==> config.mk <==
export PLATFORM = asap7
export DESIGN_NAME = bram_sync_sp_reader
export DESIGN_NICKNAME = d
export VERILOG_FILES = /design/src/rtl/bram_reader_pkg.sv /design/src/rtl/bram_reader_out_fifo.sv /design/src/rtl/bram_sync_sp_reader.sv
export SDC_FILE = /design/constraint.sdc
export NUM_CORES = 1
export LEC_CHECK = 0
export CAP_MARGIN = 0
export CORE_ASPECT_RATIO = 1.5
export CORE_UTILIZATION = 57
export CORNER = TC
export CTS_CLUSTER_DIAMETER = 5
export DETAILED_ROUTE_END_ITERATION = 16
export DONT_BUFFER_PORTS = 1
export HOLD_SLACK_MARGIN = 10.0
export PLACE_DENSITY = 0.78
export SYNTH_ARGS = -nofsm -noshare
export SYNTH_HDL_FRONTEND = slang
export SYNTH_HIERARCHICAL = 1
export SYNTH_MINIMUM_KEEP_SIZE = 0
export SYNTH_SLANG_ARGS = --single-unit
==> constraint.sdc <==
# times in ps, capacitances in fF
create_clock -name clk -period 347 [get_ports clk]
set_input_delay 69.4 -clock clk [delete_from_list [all_inputs] [get_ports clk]]
set_output_delay 69.4 -clock clk [all_outputs]
set_load 5 [all_outputs]
==> src/rtl/bram_reader_pkg.sv <==
// Shared constants and sizing helpers for the bram_sync_sp read engine.
// The output buffer holds READ_LATENCY+1 words.
package bram_reader_pkg;

    typedef logic [1:0] state_t;

    localparam state_t ST_IDLE  = 2'd0;
    localparam state_t ST_ISSUE = 2'd1;
    localparam state_t ST_DRAIN = 2'd2;

    // One slot per pipeline stage plus one, which keeps the stream at full rate.
    function automatic int buf_depth(input int read_latency);
        return read_latency + 1;
    endfunction

    function automatic int ptr_width(input int depth);
        return (depth <= 2) ? 1 : $clog2(depth);
    endfunction

endpackage

==> src/rtl/bram_reader_out_fifo.sv <==
// Small first-word-fall-through FIFO that holds {last, data} entries.
// pop_data always shows the head entry, so it is stable while the entry waits.
module bram_reader_out_fifo
    import bram_reader_pkg::*;
#(
    parameter int WIDTH = 33,
    parameter int DEPTH = 2,
    parameter int CNT_W = ptr_width(DEPTH) + 1
) (
    input  logic             clk,
    input  logic             rst_n,
    input  logic             push,
    input  logic [WIDTH-1:0] push_data,
    input  logic             pop,
    output logic [WIDTH-1:0] pop_data,
    output logic [CNT_W-1:0] count
);

    localparam int PTR_W = CNT_W - 1;
    localparam logic [PTR_W-1:0] LAST_PTR = PTR_W'(DEPTH - 1);
    localparam logic [PTR_W-1:0] PTR_ONE  = PTR_W'(1);
    localparam logic [CNT_W-1:0] DEPTH_C  = CNT_W'(DEPTH);
    localparam logic [CNT_W-1:0] CNT_ONE  = CNT_W'(1);

    logic [WIDTH-1:0] mem_r [DEPTH];
    logic [PTR_W-1:0] wr_ptr_r;
    logic [PTR_W-1:0] rd_ptr_r;
    logic [CNT_W-1:0] count_r;
    logic             push_ok_s;
    logic             pop_ok_s;

    function automatic logic [PTR_W-1:0] next_ptr(input logic [PTR_W-1:0] p);
        return (p == LAST_PTR) ? {PTR_W{1'b0}} : (p + PTR_ONE);
    endfunction

    assign pop_ok_s  = pop && (count_r != {CNT_W{1'b0}});
    assign push_ok_s = push && ((count_r < DEPTH_C) || pop_ok_s);

    // Storage array; cleared on reset so the stream data reads as zero afterwards
    always_ff @(posedge clk or negedge rst_n) begin
        if (!rst_n) begin
            for (int i = 0; i < DEPTH; i++) begin
                mem_r[i] <= {WIDTH{1'b0}};
            end
        end else if (push_ok_s) begin
            mem_r[wr_ptr_r] <= push_data;
        end else begin
            mem_r[wr_ptr_r] <= mem_r[wr_ptr_r];
        end
    end

    // Read/write pointers and occupancy
    always_ff @(posedge clk or negedge rst_n) begin
        if (!rst_n) begin
            wr_ptr_r <= {PTR_W{1'b0}};
            rd_ptr_r <= {PTR_W{1'b0}};
            count_r  <= {CNT_W{1'b0}};
        end else begin
            wr_ptr_r <= push_ok_s ? next_ptr(wr_ptr_r) : wr_ptr_r;
            rd_ptr_r <= pop_ok_s  ? next_ptr(rd_ptr_r) : rd_ptr_r;
            case ({push_ok_s, pop_ok_s})
                2'b10:   count_r <= count_r + CNT_ONE;
                2'b01:   count_r <= count_r - CNT_ONE;
                default: count_r <= count_r;
            endcase
        end
    end

    assign pop_data = mem_r[rd_ptr_r];
    assign count    = count_r;

endmodule

==> src/rtl/bram_sync_sp_reader.sv <==
// Read engine for the single-port synchronous BRAM. It walks an address range,
// tracks the fixed read latency, and streams the words out with a credit-limited buffer.
module bram_sync_sp_reader
    import bram_reader_pkg::*;
#(
    parameter int DATA_WIDTH   = 32,
    parameter int ADDR_WIDTH   = 10,
    parameter int READ_LATENCY = 1
) (
    input  logic                  clk,
    input  logic                  rst_n,
    input  logic                  start,
    input  logic [ADDR_WIDTH-1:0] start_addr,
    input  logic [ADDR_WIDTH:0]   length,
    output logic                  busy,
    output logic                  done,
    output logic [ADDR_WIDTH-1:0] bram_addr,
    output logic                  bram_wr,
    output logic                  bram_rd_en,
    input  logic [DATA_WIDTH-1:0] bram_data,
    output logic [DATA_WIDTH-1:0] m_data,
    output logic                  m_valid,
    output logic                  m_last,
    input  logic                  m_ready
);

    localparam int DEPTH = buf_depth(READ_LATENCY);
    localparam int CNT_W = ptr_width(DEPTH) + 1;
    localparam logic [CNT_W-1:0]      DEPTH_C  = CNT_W'(DEPTH);
    localparam logic [CNT_W-1:0]      CNT_ONE  = CNT_W'(1);
    localparam logic [ADDR_WIDTH-1:0] ADDR_ONE = ADDR_WIDTH'(1);
    localparam logic [ADDR_WIDTH:0]   LEN_ONE  = (ADDR_WIDTH + 1)'(1);
    localparam logic [ADDR_WIDTH:0]   LEN_ZERO = (ADDR_WIDTH + 1)'(0);

    state_t                  state_r;
    logic [ADDR_WIDTH-1:0]   addr_r;
    logic [ADDR_WIDTH:0]     rem_issue_r;
    logic [ADDR_WIDTH:0]     rem_out_r;
    logic [CNT_W-1:0]        used_r;
    logic [READ_LATENCY-1:0] vld_pipe_r;
    logic [READ_LATENCY-1:0] last_pipe_r;
    logic                    done_zero_r;

    logic                    accept_s;
    logic                    zero_start_s;
    logic                    issue_s;
    logic                    pop_s;
    logic                    final_pop_s;
    logic                    push_s;
    logic [DATA_WIDTH:0]     fifo_out_s;
    logic [CNT_W-1:0]        fifo_count_s;

    assign accept_s     = (state_r == ST_IDLE) && start && (length != LEN_ZERO);
    assign zero_start_s = (state_r == ST_IDLE) && start && (length == LEN_ZERO);
    assign m_valid      = (fifo_count_s != {CNT_W{1'b0}});
    assign pop_s        = m_valid && m_ready;
    // A pop in this cycle frees its slot in time for a read issued in the same cycle.
    assign issue_s      = (state_r == ST_ISSUE) && ((used_r < DEPTH_C) || pop_s);
    assign final_pop_s  = (state_r == ST_DRAIN) && pop_s && (rem_out_r == LEN_ONE);
    assign push_s       = vld_pipe_r[READ_LATENCY-1];

    // Control FSM together with the issue address and issue counter
    always_ff @(posedge clk or negedge rst_n) begin
        if (!rst_n) begin
            state_r     <= ST_IDLE;
            addr_r      <= {ADDR_WIDTH{1'b0}};
            rem_issue_r <= LEN_ZERO;
        end else begin
            case (state_r)
                ST_IDLE: begin
                    if (accept_s) begin
                        state_r     <= ST_ISSUE;
                        addr_r      <= start_addr;
                        rem_issue_r <= length;
                    end else begin
                        state_r <= ST_IDLE;
                    end
                end
                ST_ISSUE: begin
                    if (issue_s) begin
                        addr_r      <= addr_r + ADDR_ONE;
                        rem_issue_r <= rem_issue_r - LEN_ONE;
                        state_r     <= (rem_issue_r == LEN_ONE) ? ST_DRAIN : ST_ISSUE;
                    end else begin
                        state_r <= ST_ISSUE;
                    end
                end
                ST_DRAIN: begin
                    state_r <= final_pop_s ? ST_IDLE : ST_DRAIN;
                end
                default: begin
                    state_r <= ST_IDLE;
                end
            endcase
        end
    end

    // Words still owed downstream, and the zero-length completion strobe
    always_ff @(posedge clk or negedge rst_n) begin
        if (!rst_n) begin
            rem_out_r   <= LEN_ZERO;
            done_zero_r <= 1'b0;
        end else begin
            done_zero_r <= zero_start_s;
            if (accept_s) begin
                rem_out_r <= length;
            end else if (pop_s) begin
                rem_out_r <= rem_out_r - LEN_ONE;
            end else begin
                rem_out_r <= rem_out_r;
            end
        end
    end

    // Credits in use: words buffered plus reads still inside the BRAM latency
    always_ff @(posedge clk or negedge rst_n) begin
        if (!rst_n) begin
            used_r <= {CNT_W{1'b0}};
        end else begin
            case ({issue_s, pop_s})
                2'b10:   used_r <= used_r + CNT_ONE;
                2'b01:   used_r <= used_r - CNT_ONE;
                default: used_r <= used_r;
            endcase
        end
    end

    // Read-valid and last-word tags delayed to line up with bram_data
    always_ff @(posedge clk or negedge rst_n) begin
        if (!rst_n) begin
            vld_pipe_r  <= {READ_LATENCY{1'b0}};
            last_pipe_r <= {READ_LATENCY{1'b0}};
        end else begin
            vld_pipe_r[0]  <= issue_s;
            last_pipe_r[0] <= issue_s && (rem_issue_r == LEN_ONE);
            for (int i = 1; i < READ_LATENCY; i++) begin
                vld_pipe_r[i]  <= vld_pipe_r[i-1];
                last_pipe_r[i] <= last_pipe_r[i-1];
            end
        end
    end

    bram_reader_out_fifo #(
        .WIDTH (DATA_WIDTH + 1),
        .DEPTH (DEPTH),
        .CNT_W (CNT_W)
    ) u_out_fifo (
        .clk       (clk),
        .rst_n     (rst_n),
        .push      (push_s),
        .push_data ({last_pipe_r[READ_LATENCY-1], bram_data}),
        .pop       (pop_s),
        .pop_data  (fifo_out_s),
        .count     (fifo_count_s)
    );

    assign busy       = (state_r != ST_IDLE);
    assign done       = done_zero_r || final_pop_s;
    assign bram_addr  = addr_r;
    assign bram_wr    = 1'b0;
    assign bram_rd_en = issue_s;
    assign m_data     = fifo_out_s[DATA_WIDTH-1:0];
    assign m_last     = fifo_out_s[DATA_WIDTH] && m_valid;

endmodule

**Yosys cells after proc, flatten, opt, wreduce, memory -nomap -nowiden**

Index checks and enable logic that the tools add are counted.
W data, S select, Z words.

- Register bits after elaboration: 109
- Input bits: 57
- Output and inout bits: 48
- Word-level logic and storage cells: 92

- Add/subtract/negate cells: 9
- Magnitude comparators: 5
- Eq/ne operators: 10
- Muxes and demuxes: 28
- Bitwise operators: 2
- Reduce and logical (&&, ||, !) cells: 25

Operators by type and width:

| cell | count |
|---|---|
| $mux W33 | 7 |
| $bwmux W66 | 2 |
| $mux W66 | 1 |
| $mux W11 | 4 |
| $demux W33 S1 | 1 |
| $eq A11 B1 Y1 const B | 2 |
| $pmux W11 S2 | 1 |
| $sub A11 B1 Y11 const B | 2 |
| $mux W10 | 2 |
| $pmux W10 S2 | 1 |
| $logic_and A1 B1 Y1 | 12 |
| $reduce_bool A2 Y1 | 6 |
| $logic_not A11 Y1 | 1 |
| $reduce_bool A11 Y1 | 1 |
| $add A10 B1 Y10 const B | 1 |
| $pmux W2 S2 | 2 |
| $eq A2 B1 Y1 const B | 3 |
| $eq A2 B2 Y1 const B | 3 |
| $mux W2 | 3 |
| $pmux W2 S3 | 1 |
| $add A2 B1 Y2 const B | 2 |
| $ge A2 B2 Y1 const B | 2 |
| $lt A2 B2 Y1 const B | 2 |
| $ne A2 B2 Y1 const B | 2 |
| 8 further kinds | 15 |

**Longest topological paths before layout**

- Depth in word-level cells: 7
- Mapped depth: 11
- Depth with buffers taken out: 6

**Modules after synthesis**

Netlist, hierarchy kept.

Modules (own cells, without submodules):

| module | instances | cells each | area an instance (sq um) | sequential area each (sq um) |
|---|---|---|---|---|
| bram_reader_out_fifo | 1 | 344 | 50.680 | 26.536 |
| bram_sync_sp_reader | 1 | 277 | 38.768 | 14.784 |

**Least setup slack after synthesis**

No wires, ideal clock.

- Path kind: register to register
- From: register u_out_fifo.count_r[1] (netlist: u_out_fifo/count[1])
- To: register u_out_fifo/mem_r[12] (netlist bit)
- Setup time: 18.8 ps
- Data arrival time: 329.4 ps
- Required time: 328.2 ps
- Path slack: -1.2 ps
- Stages on the path, launching flop included: 11
- Buffers on the path: 4
- Clock period less this slack: 348.2 ps
- Path through: DFFASRHQNx1 -> INVx1 -> OAI21x1 -> INVx1 -> BUFx2 -> BUFx3 -> BUFx3 -> OAI21x1 -> BUFx2 -> OR3x1 -> OA21x2

- Longest elaborated chain between the ends: 6
- Elaborated cells on any way between the ends: 7
- Those cells by class: 1 x order compare; 1 x mux; 5 x reduce/logical

RTL lines:

| what | RTL line | RTL |
|---|---|---|
| from (decl) | bram_reader_out_fifo.sv:28 | `logic [CNT_W-1:0] count_r;` |
| from (signal assigned) | bram_reader_out_fifo.sv:57 | `count_r <= {CNT_W{1'b0}};` |
| from (signal assigned) | bram_reader_out_fifo.sv:62 | `2'b10: count_r <= count_r + CNT_ONE;` |
| from (signal assigned) | bram_reader_out_fifo.sv:63 | `2'b01: count_r <= count_r - CNT_ONE;` |
| $reduce_bool A2 Y1 | bram_sync_sp_reader.sv:55 | `assign m_valid = (fifo_count_s != {CNT_W{1'b0}});` |
| $logic_and A1 B1 Y1 | bram_sync_sp_reader.sv:56 | `assign pop_s = m_valid && m_ready;` |
| via pop_s | bram_sync_sp_reader.sv:47 | `logic pop_s;` |
| $logic_and A1 B1 Y1 | bram_reader_out_fifo.sv:36 | `assign pop_ok_s = pop && (count_r != {CNT_W{1'b0}});` |
| $logic_or A1 B1 Y1 | bram_reader_out_fifo.sv:37 | `assign push_ok_s = push && ((count_r < DEPTH_C) \|\| pop_ok_s);` |
| $logic_and A1 B1 Y1 | bram_reader_out_fifo.sv:37 |  |
| $mux W66 | bram_reader_out_fifo.sv:45 | `end else if (push_ok_s) begin` |
| to (signal, indexed assignment) | bram_reader_out_fifo.sv:43 | `mem_r[i] <= {WIDTH{1'b0}};` |
| to (signal, indexed assignment) | bram_reader_out_fifo.sv:46 | `mem_r[wr_ptr_r] <= push_data;` |
| to (signal, indexed assignment) | bram_reader_out_fifo.sv:48 | `mem_r[wr_ptr_r] <= mem_r[wr_ptr_r];` |
| to (decl) | bram_reader_out_fifo.sv:25 | `logic [WIDTH-1:0] mem_r [DEPTH];` |

The timed path passes the listed nets, and every way through them passes these cells.
A chain may end at the register's enable or synchronous reset.

**Worst setup path in the final report**

- From: register rem_out_r[4]
- To: output done

- Longest elaborated chain between the ends: 3

RTL lines:

| what | RTL line | RTL |
|---|---|---|
| from (decl) | bram_sync_sp_reader.sv:38 | `logic [ADDR_WIDTH:0] rem_out_r;` |
| from (signal assigned) | bram_sync_sp_reader.sv:106 | `rem_out_r <= length;` |
| from (signal assigned) | bram_sync_sp_reader.sv:108 | `rem_out_r <= rem_out_r - LEN_ONE;` |
| from (signal assigned) | bram_sync_sp_reader.sv:110 | `rem_out_r <= rem_out_r;` |
| $eq A11 B1 Y1 | bram_sync_sp_reader.sv:59 | `assign final_pop_s = (state_r == ST_DRAIN) && pop_s && (rem_out_r == LEN_ONE);` |
| $logic_and A1 B1 Y1 | bram_sync_sp_reader.sv:59 |  |
| $logic_or A1 B1 Y1 | bram_sync_sp_reader.sv:158 | `assign done = done_zero_r \|\| final_pop_s;` |
| to (decl) | bram_sync_sp_reader.sv:16 | `output logic done,` |

No other way between the ends.

==> metrics.cfg <==
[status]
status = finished clean

[run]
cap_violations = 0

[routing]
avgRoutedWirePerCell_um = 2.122
vias = 6469
drc = 0
viasPerCell = 7.293
wl_um = 1882
antenna_left = 0
drtIter0Drc = 157
dr.pass1.iters = 4

[placement]
dp_hpwl_um = 1253
io_buffers = 0
dpl_cell_area_um2 = 95.32
gp_congestion = 0.5367

[layout]
final_cell_mix = 109 x DFFASRHQNx1, 109 x TIEHIx1, 72 x INVx1
drive_above_1_share_pct = 30.32
diodes = 0
nets = 828
design_area_um2 = 101.8
syn_to_final_growth_pct = 13.81

[clock_network]
cts_tree = built
cts_sinks = 109
cts_max_path_buffers = 2
cts_buffers = 9
htreeDepth = 3
cts_root_buffer = BUFx4
path_clk_slew_ps = 34
worstSkewPairLatency_ps = 69

[global_routing]
grt_overflow = 0
grt_max_degree = 110
m3_usage_pct = 24.01
grt_usage_pct = 10.67
grt_pass1_wl_um = 2974
use_m4_pct = 2.956
grt.busiest_layer = M3
grt_use_m2_pct = 21.77
grt_pass1_vias = 5988

[power]
p_int_mw = 0.4480
power_frac_seq_pct = 36.8
clock_power_share_pct = 24.4
power_mw = 0.8092
power_leakage_nw = 82.33
ir_worst_vdd_mv = 4.298
powerDensity_nw_per_um2 = 7949
power_switching_mw = 0.3611
power.share.switching_pct = 44.62
pwr-share-comb_pct = 38.9

[synthesis]
ys.flop_type = DFFASRHQNx1
syn_inst = 621
synth.distinct_cells = 40
yosysWarnings = 33
netlist_area_um2 = 89.45
ys_async_sr_fraction_pct = 100.0
synth_seq_area_share_pct = 46.19
avgSynthCellArea_um2 = 0.1440
ys_seq_elements = 109

[worst_setup_path]
crit_path_cell_trace = AND4x2, AND4x2, OR2x6
critical_path_class = reg -> out
crit_path_top_delay_cell = DFFASRHQNx1
slowest_delay_ps = 71
cp.arrival_ps = 270
cp.required_ps = 278
path_max_fanout = 6
path_buf_inv = 0
cp-end-kind = output pin
worstSetupStartpointType = register
cpMostUsedCell = AND4x2
crit_family = simple AND/OR/NAND/NOR gates

[timing]
fin_crit_ps = 338.9
final_max_slew_viol_count = 0
max_clock_freq_ghz = 2.951
relSlewSlack_pct = 21.84
worst_slew_pin_slew_ps = 250.1
hold_viol = 0
clock_skew_ps = 6.238
setup_viol = 0
fin_crit_sh_pct = 97.66

[floorplanning]
row_count = 56
io-pin-count = 105
coreArea_um2 = 153.5
die_h_um = 17.34
start_util_pct = 58.27
dieArea_um2 = 212.1
fp.dieW_um = 12.23

[min_path]
hold_class = in -> reg

==> worst paths after layout <==
check                                     from                   end  depth (start not counted)  slack, ps
setup / recovery                  rem_out_r[4]                  done                          3          8
hold / removal                       length[2]        rem_issue_r[2]                          3         13
setup reg to reg           u_out_fifo/count[1]  u_out_fifo/mem_r[35]                          8         42
hold reg to reg                 rem_issue_r[9]        rem_issue_r[9]                          1         60
max in group asynchronous                rst_n        rem_issue_r[5]                          2        239
min in group asynchronous                rst_n  u_out_fifo/mem_r[24]                          2         15
==> power by group through the flow <==
stage / logic [mW] / registers [mW] / clock network (mW)
detailed placement: 0.284 / 0.312 / 0
global placement: 0.283 / 0.312 / 0
finish: 0.314 / 0.298 / 0.197
floorplan: 0.269 / 0.310 / 0
CTS: 0.315 / 0.297 / 0.197
global route: 0.325 / 0.298 / 0.208
==> synth_stat cells, types with 2 or more instances <==
master         n  area (um^2)
AO21x1        39        3.412
NOR3x1         2       0.3208
TIEHIx1        2      0.08748
BUFx3         13        1.137
OAI22x1       14        2.041
NOR2x1        39        3.412
NAND2x1       38        3.324
AOI22x1       12        1.750
AND5x1         2       0.2333
AO21x2        10        1.021
AOI21x1        5       0.5832
OA21x2        71        7.246
AND4x1        17        1.735
AO32x1         6       0.6998
BUFx6f         7        1.021
DFFASRHQNx1  109        41.32
BUFx2         24        1.750
AND2x2        19        1.662
OR3x1         40        3.499
OR2x2          4       0.3499
AND3x1        10       0.8748
OA22x2        10        1.458
OA211x2        5       0.5832
OAI21x1        8       0.9331
OR4x1         10        1.021
OR5x1          2       0.2333
AO221x1        2       0.2916
XNOR2x2       12        1.925
INVx1         75        3.281
AO22x1         4       0.5249
==> state kept, by name, indices dropped and copies added, names as in the netlist, 2 cells and up <==
signal / count
u_out_fifo/mem_r: 66
rem_issue_r: 11
rem_out_r: 11
bram_addr: 10
state_r: 2
u_out_fifo/count: 2
used_r: 2
==> kinds of logic after synthesis <==
| kind of cell | share of synthesized area [%] |
|---|---|
| AOI/OAI and AO/OA | 23.90 |
| and+or+nand+nor | 18.97 |
| buffers and inverters | 8.460 |
| DFF | 46.19 |
| xor gates and xnor gates | 2.331 |
| other | 0.1467 |
==> metrics by stage <==
stage	instances	TNS, ps	utilization, %	hold slack [ps]	worst slack [ps]
6_report	887	0	66.32	13.12	8.104
3_3_place_gp	816	0	62.10	50.00	26.80
4_1_cts	879	0	65.85	10.76	1.836
5_1_grt	887	-0.09617	66.32	10.22	-0.09617
2_1_floorplan	728	-23.13	-	48.24	-1.157
3_5_place_dp	816	0	62.10	50.54	15.80
==> routing by layer <==
layer  vias up  share of wire (%)  routed length (um)
M7           -                  0                   0
M6           0                  0                   0
M5           0                3.7                  70
M4          75                 12                 221
M3         511                 54                1020
M2        3577                 30                 570
M1        2306                  -                   -
==> repair_timing <==
item,4_1_cts,5_1_grt
pin swaps,3,1
setup buffers,8,2
hold buffers,40,6
hold endpoints to repair,148,11
setup endpoints to repair,2,1
==> layout make-up <==
cell class              count  area, um^2
flip-flops and latches    109       41.32
well taps                 112       3.266
repair buffers             78       6.546
clock inverters             6       1.064
fillers                   776       51.70
tie cells                 110       4.811
inverters                  75       3.324
clock buffers               9      0.9185
multi-input cells         388       40.55
==> worst min-delay path, stage by stage <==
cell and delay [ps]:
INVx1 4, AO21x1 17, AOI22x1 9
No activity file was read; power rests on OpenSTA's default activity.
